File: config.mk
export PLATFORM = asap7
export DESIGN_NAME = spi_slave_regfile
export DESIGN_NICKNAME = d
export VERILOG_FILES = /design/src/rtl/spi_pkg.sv /design/src/rtl/spi_in_sync.sv /design/src/rtl/spi_slave_regfile.sv
export SDC_FILE = /design/constraint.sdc
export NUM_CORES = 1
export LEC_CHECK = 0
export BUFFER_PORTS_ARGS = -buffer_cell BUFx2_ASAP7_75t_R
export CAP_MARGIN = 20
export CELL_PAD_IN_SITES_DETAIL_PLACEMENT = 0
export CELL_PAD_IN_SITES_GLOBAL_PLACEMENT = 1
export CORE_UTILIZATION = 29
export CORNER = BC
export CTS_CLUSTER_SIZE = 28
export DETAILED_ROUTE_END_ITERATION = 16
export PLACE_DENSITY = 0.64
export SETUP_SLACK_MARGIN = 20.0
export SLEW_MARGIN = 15
export SYNTH_ARGS = -nofsm -noshare
export SYNTH_HDL_FRONTEND = slang
export SYNTH_SLANG_ARGS = --single-unit
File: constraint.sdc
# times in ps, capacitances in fF
create_clock -name clk -period 240 [get_ports clk]
set_input_delay 36 -clock clk [delete_from_list [all_inputs] [get_ports clk]]
set_output_delay 36 -clock clk [all_outputs]
set_load 0.5 [all_outputs]
File: src/rtl/spi_pkg.sv
// rtl/spi_pkg.sv - shared SPI frame constants and FSM state encoding
package spi_pkg;
  localparam int DEF_RW_FLAG    = 1;
  localparam int DEF_ADDR_WIDTH = 3;
  localparam int DEF_DATA_WIDTH = 8;
  localparam int DEF_CMD_WIDTH  = DEF_RW_FLAG + DEF_ADDR_WIDTH + DEF_DATA_WIDTH;

  localparam logic RW_WRITE    = 1'b1;
  localparam logic RW_READ     = 1'b0;
  localparam int   RW_BIT      = DEF_CMD_WIDTH - 1;
  localparam int   SYNC_STAGES = 2;

  typedef enum logic [1:0] {
    ST_IDLE = 2'd0,
    ST_CMD  = 2'd1,
    ST_RESP = 2'd2,
    ST_DONE = 2'd3
  } spi_state_e;
endpackage

File: src/rtl/spi_in_sync.sv
// rtl/spi_in_sync.sv - synchronizes sclk/cs/mosi into clk and strobes sclk edges
module spi_in_sync
  import spi_pkg::*;
(
  input  logic clk,
  input  logic rst,
  input  logic sclk_i,
  input  logic cs_i,
  input  logic mosi_i,
  output logic cs_s_o,
  output logic mosi_s_o,
  output logic rise_o,
  output logic fall_o
);
  logic [SYNC_STAGES-1:0] sclk_q, cs_q, mosi_q;
  logic sclk_dly_q, rise_q, fall_q;

  // cs resets low so a cs already low at reset release never looks like a new frame
  always_ff @(posedge clk or posedge rst) begin
    if (rst) begin
      sclk_q     <= '0;
      cs_q       <= '0;
      mosi_q     <= '0;
      sclk_dly_q <= 1'b0;
      rise_q     <= 1'b0;
      fall_q     <= 1'b0;
    end else begin
      sclk_q     <= {sclk_q[SYNC_STAGES-2:0], sclk_i};
      cs_q       <= {cs_q[SYNC_STAGES-2:0], cs_i};
      mosi_q     <= {mosi_q[SYNC_STAGES-2:0], mosi_i};
      sclk_dly_q <= sclk_q[SYNC_STAGES-1];
      rise_q     <= sclk_q[SYNC_STAGES-1] & ~sclk_dly_q;
      fall_q     <= ~sclk_q[SYNC_STAGES-1] & sclk_dly_q;
    end
  end

  assign cs_s_o   = cs_q[SYNC_STAGES-1];
  assign mosi_s_o = mosi_q[SYNC_STAGES-1];
  assign rise_o   = rise_q;
  assign fall_o   = fall_q;
endmodule

File: src/rtl/spi_slave_regfile.sv
// rtl/spi_slave_regfile.sv - SPI target decoding {rw, addr, data} frames into a register file
module spi_slave_regfile
  import spi_pkg::*;
#(
  parameter int RW_FLAG    = DEF_RW_FLAG,
  parameter int ADDR_WIDTH = DEF_ADDR_WIDTH,
  parameter int DATA_WIDTH = DEF_DATA_WIDTH
) (
  input  logic                  clk,
  input  logic                  rst,
  input  logic                  sclk,
  input  logic                  cs,
  input  logic                  mosi,
  output logic                  miso,
  output logic                  wr_valid,
  output logic [ADDR_WIDTH-1:0] wr_addr,
  output logic [DATA_WIDTH-1:0] wr_data,
  output logic                  frame_err
);
  localparam int CMD_WIDTH = RW_FLAG + ADDR_WIDTH + DATA_WIDTH;
  localparam int CNT_W     = $clog2(CMD_WIDTH);

  logic cs_s, mosi_s, rise, fall;

  spi_in_sync u_sync (
    .clk     (clk),
    .rst     (rst),
    .sclk_i  (sclk),
    .cs_i    (cs),
    .mosi_i  (mosi),
    .cs_s_o  (cs_s),
    .mosi_s_o(mosi_s),
    .rise_o  (rise),
    .fall_o  (fall)
  );

  spi_state_e             state_q;
  logic                   cs_prev_q;
  logic [CNT_W-1:0]       bit_cnt_q;
  logic [CMD_WIDTH-2:0]   cmd_sr_q;
  logic [DATA_WIDTH-1:0]  resp_sr_q;
  logic                   resp_armed_q;
  logic                   miso_q, wr_valid_q, frame_err_q;
  logic [ADDR_WIDTH-1:0]  wr_addr_q;
  logic [DATA_WIDTH-1:0]  wr_data_q;
  logic [DATA_WIDTH-1:0]  regs_q [2**ADDR_WIDTH];

  // Full frame as it stands once the current mosi sample is shifted in
  logic [CMD_WIDTH-1:0]   cmd_d;
  logic                   cmd_rw;
  logic [ADDR_WIDTH-1:0]  cmd_addr;
  logic [DATA_WIDTH-1:0]  cmd_data;

  assign cmd_d    = {cmd_sr_q, mosi_s};
  assign cmd_rw   = cmd_d[CMD_WIDTH-1];
  assign cmd_addr = cmd_d[DATA_WIDTH +: ADDR_WIDTH];
  assign cmd_data = cmd_d[DATA_WIDTH-1:0];

  always_ff @(posedge clk or posedge rst) begin
    if (rst) begin
      state_q      <= ST_IDLE;
      cs_prev_q    <= 1'b0;
      bit_cnt_q    <= '0;
      cmd_sr_q     <= '0;
      resp_sr_q    <= '0;
      resp_armed_q <= 1'b0;
      miso_q       <= 1'b0;
      wr_valid_q   <= 1'b0;
      wr_addr_q    <= '0;
      wr_data_q    <= '0;
      frame_err_q  <= 1'b0;
      for (int i = 0; i < 2**ADDR_WIDTH; i++) regs_q[i] <= '0;
    end else begin
      cs_prev_q   <= cs_s;
      wr_valid_q  <= 1'b0;
      frame_err_q <= 1'b0;
      case (state_q)
        ST_IDLE: begin
          // Only a real cs falling edge starts a frame, so a frame cut by reset is skipped
          if (cs_prev_q && !cs_s) begin
            state_q   <= ST_CMD;
            bit_cnt_q <= '0;
          end
        end
        ST_CMD: begin
          if (cs_s) begin
            state_q     <= ST_IDLE;
            frame_err_q <= 1'b1;
          end else if (rise) begin
            cmd_sr_q  <= cmd_d[CMD_WIDTH-2:0];
            bit_cnt_q <= bit_cnt_q + 1'b1;
            if (bit_cnt_q == CNT_W'(CMD_WIDTH - 1)) begin
              if (cmd_rw == RW_READ) begin
                resp_sr_q    <= regs_q[cmd_addr];
                miso_q       <= regs_q[cmd_addr][DATA_WIDTH-1];
                resp_armed_q <= 1'b0;
                bit_cnt_q    <= '0;
                state_q      <= ST_RESP;
              end else begin
                regs_q[cmd_addr] <= cmd_data;
                wr_valid_q       <= 1'b1;
                wr_addr_q        <= cmd_addr;
                wr_data_q        <= cmd_data;
                state_q          <= ST_DONE;
              end
            end
          end
        end
        ST_RESP: begin
          if (cs_s) begin
            state_q     <= ST_IDLE;
            miso_q      <= 1'b0;
            frame_err_q <= 1'b1;
          end else if (rise) begin
            resp_armed_q <= 1'b1;
            bit_cnt_q    <= bit_cnt_q + 1'b1;
            if (bit_cnt_q == CNT_W'(DATA_WIDTH - 1)) begin
              state_q <= ST_DONE;
              miso_q  <= 1'b0;
            end
          end else if (fall && resp_armed_q) begin
            // The fall trailing cmd bit 11 arrives unarmed and leaves the MSB in place
            resp_armed_q <= 1'b0;
            resp_sr_q    <= resp_sr_q << 1;
            miso_q       <= resp_sr_q[DATA_WIDTH-2];
          end
        end
        ST_DONE: begin
          miso_q <= 1'b0;
          if (cs_s) state_q <= ST_IDLE;
        end
        default: state_q <= ST_IDLE;
      endcase
    end
  end

  assign miso      = miso_q;
  assign wr_valid  = wr_valid_q;
  assign wr_addr   = wr_addr_q;
  assign wr_data   = wr_data_q;
  assign frame_err = frame_err_q;
endmodule

File: asap7_excerpts/config.mk
# From asap7/config.mk (excerpt)
# The design's config.mk overrides what is set with ?=.
export DONT_USE_CELLS          = *x1p*_ASAP7* *xp*_ASAP7*
export DONT_USE_CELLS          += SDF* ICG*
export PLACE_DENSITY ?= 0.60
export MIN_ROUTING_LAYER       ?= M2
export MIN_CLK_ROUTING_LAYER   ?= M4
export MAX_ROUTING_LAYER       ?= M7
File: asap7_excerpts/tech.lef
# From asap7/lef/asap7_tech_1x_201209.lef (excerpt)
LAYER M2
  TYPE ROUTING ;
  DIRECTION HORIZONTAL ;
  WIDTH 0.018 ;
  PITCH 0.045 0.036 ;
END M2
LAYER M3
  TYPE ROUTING ;
  DIRECTION VERTICAL ;
  PITCH 0.036 ;
  WIDTH 0.018 ;
END M3
LAYER M4
  TYPE ROUTING ;
  DIRECTION HORIZONTAL ;
  PITCH 0.048 ;
  WIDTH 0.024 ;
END M4
LAYER M5
  TYPE ROUTING ;
  DIRECTION VERTICAL ;
  PITCH 0.048 ;
  WIDTH 0.024 ;
END M5
LAYER M6
  TYPE ROUTING ;
  DIRECTION HORIZONTAL ;
  PITCH 0.064 ;
  WIDTH 0.032 ;
END M6
LAYER M7
  TYPE ROUTING ;
  DIRECTION VERTICAL ;
  PITCH 0.064 ;
  WIDTH 0.032 ;
  TYPE ROUTING ;
  DIRECTION VERTICAL ;
END M7
# From asap7/lef/asap7sc7p5t_28_R_1x_220121a.lef (excerpt)
SITE asap7sc7p5t
  CLASS CORE ;
  SIZE 0.054 BY 0.270 ;
END asap7sc7p5t
File: asap7_excerpts/setRC.tcl
# From asap7/setRC.tcl (excerpt)
# Resistance in kohm and capacitance in fF, per um of wire. Final timing uses extracted values instead.
set_layer_rc -layer M2 -resistance 4.62311E-02 -capacitance 1.84542E-01
set_layer_rc -layer M3 -resistance 3.63251E-02 -capacitance 1.53955E-01
set_layer_rc -layer M4 -resistance 2.03083E-02 -capacitance 1.89434E-01
set_layer_rc -layer M5 -resistance 1.93005E-02 -capacitance 1.71593E-01
set_layer_rc -layer M6 -resistance 1.18619E-02 -capacitance 1.76146E-01
set_layer_rc -layer M7 -resistance 1.25311E-02 -capacitance 1.47030E-01
set_wire_rc -signal -resistance 3.23151E-02 -capacitance 1.73323E-01
set_wire_rc -clock -resistance 5.13971E-02 -capacitance 1.44549E-01
File: asap7_excerpts/cells.lib
/* An excerpt, not the whole library; the values are those that the flow read. It holds, for a
   selection of cell families, the type with the most instances after synthesis of run 1. Some cells
   of the worst setup path after synthesis of run 1 are included. Some of that path's arcs have
   their delay table, in full. Units and nominal conditions, the same in each file, are given once.
   Other cells, attributes and tables are omitted. */
/* asap7/lib/NLDM/asap7sc7p5t_AO_RVT_FF_nldm_211120.lib.gz */
library (asap7sc7p5t_AO_RVT_FF_nldm_211120) {
  delay_model : table_lookup;
  capacitive_load_unit (1,ff);
  leakage_power_unit : "1pW";
  time_unit : "1ps";
  voltage_unit : "1V";
  input_threshold_pct_fall : 50;
  input_threshold_pct_rise : 50;
  nom_temperature : 0;
  nom_voltage : 0.77;
  output_threshold_pct_fall : 50;
  output_threshold_pct_rise : 50;
  slew_lower_threshold_pct_fall : 10;
  slew_lower_threshold_pct_rise : 10;
  slew_upper_threshold_pct_fall : 90;
  slew_upper_threshold_pct_rise : 90;
  operating_conditions (PVT_0P77V_0C) {
    process : 1;
    temperature : 0;
    voltage : 0.77;
  }
  cell (AOI21x1_ASAP7_75t_R) {
    area : 0.11664;
    leakage_power () {
      value : 80.7926;
    }
    pin (Y) {
      direction : output;
      function : "(!A1 * !B) + (!A2 * !B)";
      max_capacitance : 23.04;
    }
    pin (A1) {
      direction : input;
      capacitance : 1.23979;
    }
    pin (A2) {
      direction : input;
      capacitance : 1.08977;
    }
    pin (B) {
      direction : input;
      capacitance : 1.24162;
    }
  }
}
/* asap7/lib/NLDM/asap7sc7p5t_INVBUF_RVT_FF_nldm_220122.lib.gz */
library (asap7sc7p5t_INVBUF_RVT_FF_nldm_211120) {
  lu_table_template (delay_template_7x7_x1) {
    variable_1 : input_net_transition;
    variable_2 : total_output_net_capacitance;
  }
  cell (BUFx12f_ASAP7_75t_R) {
    area : 0.26244;
    pin (Y) {
      direction : output;
      function : "A";
      max_capacitance : 368.64;
      timing () {
        related_pin : "A";
        timing_sense : positive_unate;
        timing_type : combinational;
        cell_fall (delay_template_7x7_x1) {
          index_1 ("5, 10, 20, 40, 80, 160, 320");
          index_2 ("5.76, 11.52, 23.04, 46.08, 92.16, 184.32, 368.64");
          values ( \
            "12.252, 13.9989, 16.9135, 22.1278, 31.9075, 51.2091, 89.6831", \
            "13.8548, 15.603, 18.5397, 23.7199, 33.5404, 52.8436, 91.3182", \
            "16.8647, 18.6264, 21.5805, 26.7748, 36.5894, 55.8234, 94.3049", \
            "21.2243, 23.0763, 26.1282, 31.413, 41.3017, 60.529, 99.0054", \
            "27.3667, 29.3252, 32.5475, 37.9913, 47.9343, 67.343, 105.668", \
            "35.987, 38.1467, 41.6004, 47.2449, 57.2506, 76.5994, 115.15", \
            "48.4865, 50.9096, 54.6943, 60.816, 71.0482, 90.4158, 128.824" \
          );
        }
      }
    }
    pin (A) {
      direction : input;
      capacitance : 2.60175;
    }
  }
}
/* asap7/lib/NLDM/asap7sc7p5t_SIMPLE_RVT_FF_nldm_211120.lib.gz */
library (asap7sc7p5t_SIMPLE_RVT_FF_nldm_250407) {
  lu_table_template (delay_template_7x7) {
    variable_1 : input_net_transition;
    variable_2 : total_output_net_capacitance;
  }
  cell (AND2x2_ASAP7_75t_R) {
    area : 0.08748;
    cell_leakage_power : 91.3895;
    leakage_power () {
      value : 91.3895;
    }
    pin (Y) {
      direction : output;
      function : "(A * B)";
      max_capacitance : 92.16;
    }
    pin (A) {
      direction : input;
      capacitance : 0.565527;
    }
    pin (B) {
      direction : input;
      capacitance : 0.577011;
    }
  }
  cell (NAND2x1_ASAP7_75t_R) {
    area : 0.08748;
    cell_leakage_power : 73.0228;
    leakage_power () {
      value : 73.0228;
    }
    pin (Y) {
      direction : output;
      function : "(!A) + (!B)";
      max_capacitance : 46.08;
    }
    pin (A) {
      direction : input;
      capacitance : 1.07898;
    }
    pin (B) {
      direction : input;
      capacitance : 1.08055;
    }
  }
  cell (OR4x1_ASAP7_75t_R) {
    area : 0.10206;
    pin (Y) {
      direction : output;
      function : "(A) + (B) + (C) + (D)";
      max_capacitance : 46.08;
      timing () {
        related_pin : "B";
        timing_sense : positive_unate;
        timing_type : combinational;
        cell_fall (delay_template_7x7) {
          index_1 ("5, 10, 20, 40, 80, 160, 320");
          index_2 ("0.72, 1.44, 2.88, 5.76, 11.52, 23.04, 46.08");
          values ( \
            "23.7375, 26.6206, 31.3224, 39.2383, 53.3601, 80.29, 133.599", \
            "24.6858, 27.5613, 32.2623, 40.1823, 54.3012, 81.2437, 134.549", \
            "26.8262, 29.6945, 34.3977, 42.3257, 56.4516, 83.3903, 136.705", \
            "30.6761, 33.656, 38.4304, 46.4657, 60.6175, 87.5741, 140.866", \
            "36.7553, 39.7957, 44.6894, 52.8877, 67.3359, 94.4555, 147.783", \
            "47.0093, 50.2154, 55.2873, 63.6032, 78.1147, 105.36, 159.013", \
            "63.9752, 67.4709, 72.9623, 81.5975, 96.3486, 123.581, 177.147" \
          );
        }
      }
    }
    pin (A) {
      direction : input;
      capacitance : 0.65693;
    }
    pin (B) {
      direction : input;
      capacitance : 0.613645;
    }
    pin (C) {
      direction : input;
      capacitance : 0.612334;
    }
    pin (D) {
      direction : input;
      capacitance : 0.630443;
    }
  }
}
/* asap7/lib/NLDM/asap7sc7p5t_SEQ_RVT_FF_nldm_220123.lib */
library (asap7sc7p5t_SEQ_RVT_FF_nldm_220123) {
  lu_table_template (delay_template_7x7) {
    variable_1 : input_net_transition;
    variable_2 : total_output_net_capacitance;
  }
  cell (DFFASRHQNx1_ASAP7_75t_R) {
    area : 0.37908;
    leakage_power () {
      value : 190.671;
    }
    pin (QN) {
      direction : output;
      function : "IQN";
      max_capacitance : 46.08;
      timing () {
        related_pin : "CLK";
        timing_sense : non_unate;
        timing_type : rising_edge;
        cell_fall (delay_template_7x7) {
          index_1 ("5, 10, 20, 40, 80, 160, 320");
          index_2 ("0.72, 1.44, 2.88, 5.76, 11.52, 23.04, 46.08");
          values ( \
            "36.5224, 40.4407, 46.7566, 56.3899, 71.9257, 99.6584, 153.253", \
            "38.0546, 41.9779, 48.2945, 57.9249, 73.4601, 101.169, 154.744", \
            "40.8568, 44.7739, 51.0991, 60.73, 76.2625, 103.966, 157.508", \
            "45.0069, 48.9207, 55.2367, 64.8754, 80.4174, 108.155, 161.747", \
            "50.5199, 54.4289, 60.7485, 70.3828, 85.9414, 113.695, 167.257", \
            "57.7569, 61.6462, 67.9493, 77.5765, 93.1119, 120.851, 174.49", \
            "66.8251, 70.6945, 76.9778, 86.5942, 102.135, 129.85, 183.41" \
          );
        }
      }
    }
    pin (CLK) {
      direction : input;
      capacitance : 0.503152;
    }
    pin (D) {
      direction : input;
      capacitance : 0.623429;
    }
    pin (RESETN) {
      direction : input;
      capacitance : 0.802909;
    }
    pin (SETN) {
      direction : input;
      capacitance : 1.16446;
    }
    ff (IQN,IQNN) {
      clear : "!SETN";
      clocked_on : "CLK";
      next_state : "!D";
      preset : "!RESETN";
    }
  }
}
The excerpt's cells in the synthesized netlist of run 1
- instances and area (cell ; count ; area of all instances (um^2)):
    DFFASRHQNx1 ; 113 ; 42.836
    AND2x2 ; 98 ; 8.573
    AOI21x1 ; 76 ; 8.865
    NAND2x1 ; 34 ; 2.974
    BUFx12f ; 1 ; 0.262
    OR4x1 ; 1 ; 0.102
    other types (41) ; 221 ; 22.322
    all cells ; 544 ; 85.935

Slew, load and delay along the worst setup path after synthesis of run 1
No wires, ideal clock.
- kind: register -> register
- launch clock arrival: 0.0 ps
- arcs (cell ; arc ; transitions ; slew at the input (ps) ; fanout ; load capacitance (fF) ; cell delay (ps) ; output arrival (ps)):
    DFFASRHQNx1 ; CLK to QN ; rise to fall ; 0.0 ; 7 ; 4.85 ; 51.8 ; 51.8
    OR4x1 ; B to Y ; fall to fall ; 36.2 ; 1 ; 1.33 ; 32.4 ; 84.2
    BUFx6f ; A to Y ; fall to fall ; 13.6 ; 8 ; 7.64 ; 17.0 ; 101.3
    BUFx12f ; A to Y ; fall to fall ; 10.0 ; 10 ; 7.88 ; 14.5 ; 115.8
    OR5x2 ; B to Y ; fall to fall ; 7.5 ; 8 ; 4.62 ; 42.4 ; 158.1
    AND2x2 ; B to Y ; fall to fall ; 22.6 ; 1 ; 1.24 ; 19.1 ; 177.2
    AOI21x1 ; B to Y ; fall to rise ; 7.0 ; 1 ; 0.62 ; 7.9 ; 185.1
- arrival time: 185.1 ps
- required time: 224.8 ps
- setup slack: 39.6 ps

==> metrics.yaml, run 1 <==
routed-via-count: 5643
worst-endpoint-required_ps: 286
crit_chain: "INVx2 > OR4x2 > OR5x1 > AND2x2 > AOI21x1"
setup_viol_count_final: 0
synth.ff_latch_count: 113
internal_power_uw: 1500
detail_route.wl_per_cell_um: 2.17
peakVddDrop_mv: 6.36
slew-limit-headroom_pct: 62.5
slowest_stage: "OR5x1"
hpwl_mm: 1.30
outcome: "finished clean"
initial_core_utilization_pct: 29.4
path_buf_inv: 1
grt_pass1_vias: 5243
worstSetupStartpointType: "register"
synth.lib_cells_used.distinct: 47
drtIter0Drc: 141
synth_most_common_cell: "DFFASRHQNx1"
fp.dieArea_sq_um: 369
power_frac_seq_pct: 29.6
power.density_cell_area_nw_per_um2: 25100
whs_path_depth: 4
port_buffers: 18
dominant_register_cell_in_the_synthesized_netlist: "DFFASRHQNx1"
worstPathArrival_ps: 258
switchingPower_uw: 1040
synthesis.area_sq_um: 85.9
post_synth.cell_area_avg_sq_um: 0.158
number_of_h_tree_levels: 4
power.share.combinational_pct: 37.5
fin_worst_skew_ps: 4.25
final_layout_size_suffix_gt1_share_pct: 37.8
maximum_cell_stage_delay_along_the_critical_path_ps: 54
finalNonFillerCells: 832
post_drt_via_cell_ratio: 6.78
r2r_cells: 5
gr-total-overflow: 0
power.share.clock_pct: 32.9
yosysSeqAreaShare_pct: 49.8
crit_cells: 5
standard_cell_core_area_sq_um: 292
synth.area.top_cells: "DFFASRHQNx1 50%, AOI21x1 10%, AND2x2 10%"
syn2layout_area_growth_pct: 17.5
grt_first_pass_wirelength_mm: 2.87
cts_inserted_buffers: 17
synth_top_cell_area_share_pct: 49.8
drt_pre_antenna_iters: 4
finalHoldViolCount: 0
power.switching_fraction_pct: 41.0
number_of_max_cap_violations: 0
dieHeight_um: 19.2
worstSetupPathType: "register to register"
ctsRootBufferMaster: "BUFx4"
max_freq_mhz: 4710
worst_setup_path_end_kind: "register"
io_pins: 19
timing_worst_slew_pin_value_ps: 120
post-route-period-util_pct: 88.5
critical-path-top-delay-family: "simple AND/OR/NAND/NOR gates"
netlist.top_cell.by_area: "DFFASRHQNx1"
placed_cells: 788
clock-sinks: 113
crit_fanout: 12
yosysWarnings: 1
grt_use_total_pct: 6.25
setup_repair_after_global_routing_missed_its_margin: "false"
drc_errors: 0
clock_path_buffers: 2
std_cell_rows: 63
finish.net_count: 698
maxSlewViolCount: 0
tritoncts_clock_tree: "built"
antenna-diode-count: 0
pin_count_of_the_biggest_net_entering_global_routing: 44
drtAntennaViolNets: 0
fin_tns_setup_ps: 0
timing.final.crit_period_ps: 212
min-delay-path-class: "input port to register"
totalWireLength_mm: 1.81
chipWidth_um: 19.2
cts.clk_slew.worst_paths_ps: 12
synth.top_cells.by_count: "113 x DFFASRHQNx1, 98 x AND2x2, 76 x AOI21x1"
power.static_leakage_uw: 0.0495
clock_latency_ps: 62
postSynth.asyncResetShare_pct: 100
place_congestion: 0.551
cell_count_after_synthesis: 544
[flip-flops by register name, indices dropped and copies added (netlist names), 3 cells and up]
register / count
wr_addr: 3
bit_cnt_q: 4
resp_sr_q: 7
cmd_sr_q: 11
regs_q: 64
wr_data: 8
[layout make-up]
cell class                 instances  area (sq um)
sequential                       113          42.8
clock inverter                    13          1.46
tie                              113          4.94
tap                              126          3.67
clock buffer                      19          3.78
fill                            1310           191
multi-input combinational        354          37.8
timing repair buffer              58          4.86
inverter                          36          1.63
[power by group through the flow]
| stage | logic [uW] | registers [uW] | clock network, uW |
|---|---|---|---|
| final | 951 | 750 | 835 |
| after global routing | 991 | 759 | 871 |
| after CTS | 951 | 751 | 847 |
| after detailed placement | 939 | 761 | 0 |
| after global placement | 936 | 760 | 0 |
| after floorplan | 908 | 666 | 0 |
[layer usage]
layer  GRT usage [%]  routed length [um]  vias up
M6                 0                   0        0
M2              14.9                 747     3308
M5              1.67                  37        0
M1                 -                   -     2045
M4              1.49                 101       37
M7                 0                   0        -
M3              12.4                 921      253
[cells in the final DEF, fill, tap and decap left out, drive strengths merged, types with 9 or more instances in the layout]
cell type  netlist  final
INV             36     48
BUF             40     77
NAND2           35     35
OR5              9      9
AND4             9      9
AOI21           76     76
OA21            22     22
TIEHI            1    113
OA211           12     12
DFFASRHQN      113    113
AND2            99     99
OR3             11     11
AO21            21     21
NOR2            10     10
[metrics by stage]
stage,area (sq um),setup WS (ps),total power (uW),util [%],hold slack [ps]
global placement,94.6,22.4,1700,32.4,31.3
CTS,101,18.1,2550,34.5,3.93
finish,101,27.6,2540,34.6,8.26
global route,101,22.1,2620,34.6,3.73
floorplan,90.8,39.6,1570,-,26.0
detailed placement,94.6,19.0,1700,32.4,31.4
[path summary, 6_finish.rpt]
path	to	startpoint	slack (ps)
worst max-delay path	regs_q[21]	bit_cnt_q[2]	28
worst min-delay path	u_sync.mosi_q[0]	mosi	8
worst max register to register	regs_q[21]	bit_cnt_q[2]	28
worst min register to register	u_sync.mosi_q[1]	u_sync.mosi_q[0]	28
max in group asynchronous	state_q[0]	rst	163
min in group asynchronous	regs_q[46]	rst	9
[tightest hold or removal path: cells and delay by family]
kind                   cells  cell delay, ps
buffers and inverters      4              46
[logic make-up after synthesis]
group	after synthesis	synth area share [%]
AND/OR/NAND/NOR	185	20.1
other	1	0.0509
AO/OA/AOI/OAI	167	23.3
flip-flops	113	49.8
XOR/XNOR	2	0.373
buffers and inverters	76	6.35
[what timing repair did]
action	CTS	global route
hold buffers	11	0
hold endpoints to repair	17	0
resized for setup	3	7
pin swaps	1	0
setup endpoints to repair	34	75
setup buffers	1	0
Power figures use the tool's default switching activity.
==> inputs of run 2 (changes only) <==
--- a/config.mk
+++ b/config.mk
@@ -9,12 +9,13 @@
 export CAP_MARGIN = 20
 export CELL_PAD_IN_SITES_DETAIL_PLACEMENT = 0
 export CELL_PAD_IN_SITES_GLOBAL_PLACEMENT = 1
-export CORE_UTILIZATION = 29
+export CORE_UTILIZATION = 47
 export CORNER = BC
 export CTS_CLUSTER_SIZE = 28
 export DETAILED_ROUTE_END_ITERATION = 16
-export PLACE_DENSITY = 0.64
+export PLACE_DENSITY_LB_ADDON = 0.1
 export SETUP_SLACK_MARGIN = 20.0
+export SKIP_CTS_REPAIR_TIMING = 1
 export SLEW_MARGIN = 15
 export SYNTH_ARGS = -nofsm -noshare
 export SYNTH_HDL_FRONTEND = slang
==> metrics.yaml, run 2 (same netlist as run 1, synthesis figures left out) <==
outcome: "finished clean"
worst-endpoint-required_ps: 285
worstSetupStartpointType: "register"
maxSlewViolCount: 0
crit_chain: "INVx2 > OR4x1 > BUFx3 > OR5x2 > AND2x2 > AOI21x1"
drc_errors: 0
drtIter0Drc: 125
max_freq_mhz: 4620
final-seq-area_sq_um: 42.8
most_frequent_cells_in_the_layout: "113 x DFFASRHQNx1, 113 x TIEHIx1, 98 x AND2x2"
regMostFlops: "regs_q"
cts.clk_slew.worst_paths_ps: 10
number_of_h_tree_levels: 4
final.setup.worst_slack_ps: 23.7
power.static_leakage_uw: 0.0504
finish.net_count: 699
maximum_cell_stage_delay_along_the_critical_path_ps: 53
min-delay-path-class: "input port to asynchronous set/reset pin"
totalWireLength_mm: 1.77
multi_input_logic_area_sq_um: 37.7
n_fill_cell: 916
hpwl_mm: 1.24
pin_count_of_the_biggest_net_entering_global_routing: 37
power.density_cell_area_nw_per_um2: 26200
drt_pre_antenna_iters: 3
antenna-diode-count: 0
slew-limit-headroom_pct: 68.9
number_of_max_cap_violations: 0
worst_setup_path_end_kind: "register"
path_buf_inv: 2
post_drt_via_cell_ratio: 7.01
largest_register_ffs: 64
place_congestion: 0.596
cts_inserted_buffers: 17
chipWidth_um: 15.5
clock_latency_ps: 62
dieHeight_um: 15.5
timing_worst_slew_pin_value_ps: 99.4
critical-path-top-delay-family: "simple AND/OR/NAND/NOR gates"
crit_cells: 6
grt_first_pass_wirelength_mm: 2.74
p_total_uw: 2630
ctsRootBufferMaster: "BUFx4"
clock_path_buffers: 2
worstSetupPathType: "register to register"
finalHoldViolCount: 0
slowest_stage: "OR5x2"
drtAntennaViolNets: 0
tritoncts_clock_tree: "built"
detail_route.wl_per_cell_um: 2.20
fin_worst_skew_ps: 3.76
grt_use_total_pct: 9.12
hold-worst-slack_ps: 3.55
fin_tns_setup_ps: 0
setup_viol_count_final: 0
syn2layout_area_growth_pct: 17.1
fp.dieArea_sq_um: 241
gr-total-overflow: 0
crit_fanout: 17
post-route-period-util_pct: 90.1
timing.final.crit_period_ps: 216
port_buffers: 18
io_pins: 19
routed-via-count: 5627
standard_cell_core_area_sq_um: 178
grt_pass1_vias: 4989
worst_slack_at_placement_ps: 22.9
peakVddDrop_mv: 6.99
setup_repair_after_global_routing_missed_its_margin: "false"
worstPathArrival_ps: 262
std_cell_rows: 49
clock-sinks: 113
final_layout_size_suffix_gt1_share_pct: 37.3
initial_core_utilization_pct: 48.3
r2r_cells: 6
-- run 2: cell types whose count changed in the layout (fill, tap and decap cells not counted) --
cell and delta:
AND4x1 +2, AND4x2 -2, BUFx12 +5, BUFx2 +2, BUFx3 +1, BUFx6f +1
BUFx8 +2, CKINVDCx5p33 -1, INVx3 +1, INVx4 -6, INVx5 -6, OR4x1 +1
OR4x2 -1
-- run 2: power breakdown --
group          internal (uW)  switching (uW)  leakage [uW]
Sequential               598             141        0.0118
Combinational            429             544        0.0334
Clock                    633             288       0.00521
Total                   1660             973        0.0504
-- run 2: routing by layer --
| metal | vias to the layer above | global-route usage, % | routed length, um |
|---|---|---|---|
| M7 | - | 0 | 0 |
| M6 | 0 | 0 | 1 |
| M5 | 2 | 2.24 | 30 |
| M4 | 27 | 2.78 | 147 |
| M3 | 305 | 17.5 | 884 |
| M2 | 3248 | 22.4 | 703 |
| M1 | 2045 | - | - |
-- run 2: worst min-delay path: cells and delay by family --
| kind | cells | cell delay (ps) |
|---|---|---|
| buffers and inverters | 3 | 53 |
-- run 2: layout make-up --
type                       count  share of cell area [%]
clock buffer                  29                    5.48
clock inverter                 1                  0.0725
inverter                      36                    1.62
multi-input combinational    354                    37.5
sequential                   113                    42.6
tap                           98                    2.84
tie                          113                    4.91
timing repair buffer          59                    4.99
-- run 2: metrics by stage --
stage	instances	util [%]	cell area [sq um]
global route	803	56.6	101
finish	803	56.6	101
global placement	759	52.7	93.7
detailed placement	759	52.7	93.7
floorplan	656	-	90.8
CTS	789	55.8	99.3
-- run 2: path summary, 6_finish.rpt --
check                                 startpoint                to  slack, ps
worst min register to register  u_sync.mosi_q[0]  u_sync.mosi_q[1]         32
worst min-delay path                         rst        regs_q[33]          4
min in group clk                            mosi  u_sync.mosi_q[0]          9
max in group asynchronous                    rst        regs_q[27]        160
worst max-delay path                bit_cnt_q[2]        regs_q[26]         24
worst max register to register      bit_cnt_q[2]        regs_q[26]         24
==> inputs of run 3 (changes only) <==
--- a/config.mk
+++ b/config.mk
@@ -9,7 +9,7 @@
 export CAP_MARGIN = 20
 export CELL_PAD_IN_SITES_DETAIL_PLACEMENT = 0
 export CELL_PAD_IN_SITES_GLOBAL_PLACEMENT = 1
-export CORE_UTILIZATION = 47
+export CORE_UTILIZATION = 40
 export CORNER = BC
 export CTS_CLUSTER_SIZE = 28
 export DETAILED_ROUTE_END_ITERATION = 16
==> metrics.yaml, run 3 (same netlist as run 1, synthesis figures left out) <==
outcome: "finished clean"
power.share.combinational_pct: 38.8
post-route-period-util_pct: 89.4
regMostFlops: "regs_q"
setup_viol_count_final: 0
totalWireLength_mm: 1.84
detail_route.wl_per_cell_um: 2.25
finalNonFillerCells: 817
switchingPower_uw: 1030
worstSetupStartpointType: "register"
peakVddDrop_mv: 6.75
clock-sinks: 113
setup_repair_after_global_routing_missed_its_margin: "false"
syn2layout_area_growth_pct: 16.9
power.static_leakage_uw: 0.0499
clock_path_buffers: 2
slew-limit-headroom_pct: 64.4
final_layout_size_suffix_gt1_share_pct: 37.1
cts.clk_slew.worst_paths_ps: 11
worst-endpoint-required_ps: 286
std_cell_rows: 53
placed_cells: 770
fin_worst_skew_ps: 4.73
m3RoutedLength_um: 921
grt_pass1_vias: 5046
clock_latency_ps: 63
drt_pre_antenna_iters: 3
grt_use_total_pct: 8.18
wirelength_m2_um: 771
timing_worst_slew_pin_value_ps: 114
standard_cell_core_area_sq_um: 209
largest_register_ffs: 64
rr_startpoint: "bit_cnt_q[1]"
number_of_h_tree_levels: 4
most_frequent_cells_in_the_layout: "113 x DFFASRHQNx1, 113 x TIEHIx1, 98 x AND2x2"
min-delay-path-class: "input port to asynchronous set/reset pin"
fin_tns_setup_ps: 0
drtIter0Drc: 127
highest-signal-layer: "M5"
chipWidth_um: 16.7
timing.final.crit_period_ps: 215
maxSlewViolCount: 0
crit_fanout: 17
pin_count_of_the_biggest_net_entering_global_routing: 43
initial_core_utilization_pct: 41.2
hpwl_mm: 1.31
power.switching_fraction_pct: 40.1
worstPathArrival_ps: 260
antenna-diode-count: 0
finish.net_count: 703
place_congestion: 0.555
routed-via-count: 5696
power_frac_seq_pct: 28.6
number_of_max_cap_violations: 0
internal_power_uw: 1530
drtAntennaViolNets: 0
port_buffers: 18
post_drt_via_cell_ratio: 6.97
worst_setup_path_end_kind: "register"
max_freq_mhz: 4660
power.share.clock_pct: 32.6
io_pins: 19
gr-total-overflow: 0
tritoncts_clock_tree: "built"
finalHoldViolCount: 0
fp.dieArea_sq_um: 277
cts_inserted_buffers: 17
setup.worst_path.start: "bit_cnt_q[1]"
drc_errors: 0
power.density_cell_area_nw_per_um2: 25500
ctsRootBufferMaster: "BUFx4"
dieHeight_um: 16.7
worstSetupPathType: "register to register"
grt_first_pass_wirelength_mm: 2.83
m4_wirelength_um: 123
-- run 3: layout make-up --
cell class,count,area (sq um)
clock buffer,21,4.08
multi-input combinational,354,37.7
timing repair buffer,63,5.29
tie,113,4.94
sequential,113,42.8
tap,106,3.09
clock inverter,11,0.933
fill,1099,108
inverter,36,1.63
-- run 3: critical path, cell delays in order (launching register included) --
cell and delay (ps):
DFFASRHQNx1 55, OR4x1 34, BUFx6f 19, OR5x1 52
AND2x2 24, AOI21x1 9
-- run 3: worst paths after layout --
path / to / slack [ps] / cells after the start
worst min-delay path: regs_q[1] / 2 / 4
worst max-delay path: regs_q[29] / 25 / 5
max in group asynchronous: u_sync.mosi_q[1] / 160 / 5
worst min register to register: u_sync.mosi_q[1] / 32 / 1
worst max register to register: regs_q[29] / 25 / 5
min in group clk: u_sync.mosi_q[0] / 8 / 4
-- run 3: power groups by stage --
stage	Sequential [uW]	Clock [uW]	Combinational [uW]
5_1_grt	739	869	1040
3_5_place_dp	742	0	978
4_1_cts	731	846	979
3_3_place_gp	741	0	975
2_1_floorplan	666	0	908
6_report	732	836	993
-- run 3: per-layer routing --
layer  up-vias  GRT usage [%]
M6           0              0
M3         256           16.2
M7           -              0
M4          26           2.13
M2        3359           20.1
M1        2055              -
M5           0           1.55
-- run 3: stage by stage --
step / total power [uW] / area [sq um] / hold slack [ps] / worst slack (ps) / util (%)
floorplan: 1570 / 90.8 / 26.0 / 39.6 / -
global placement: 1720 / 94.1 / 31.4 / 27.8 / 45.1
detailed placement: 1720 / 94.1 / 31.3 / 24.8 / 45.1
CTS: 2560 / 99.1 / -28.5 / 22.6 / 47.5
global route: 2650 / 100 / 0.810 / 21.0 / 48.2
finish: 2560 / 100 / 1.95 / 25.4 / 48.2
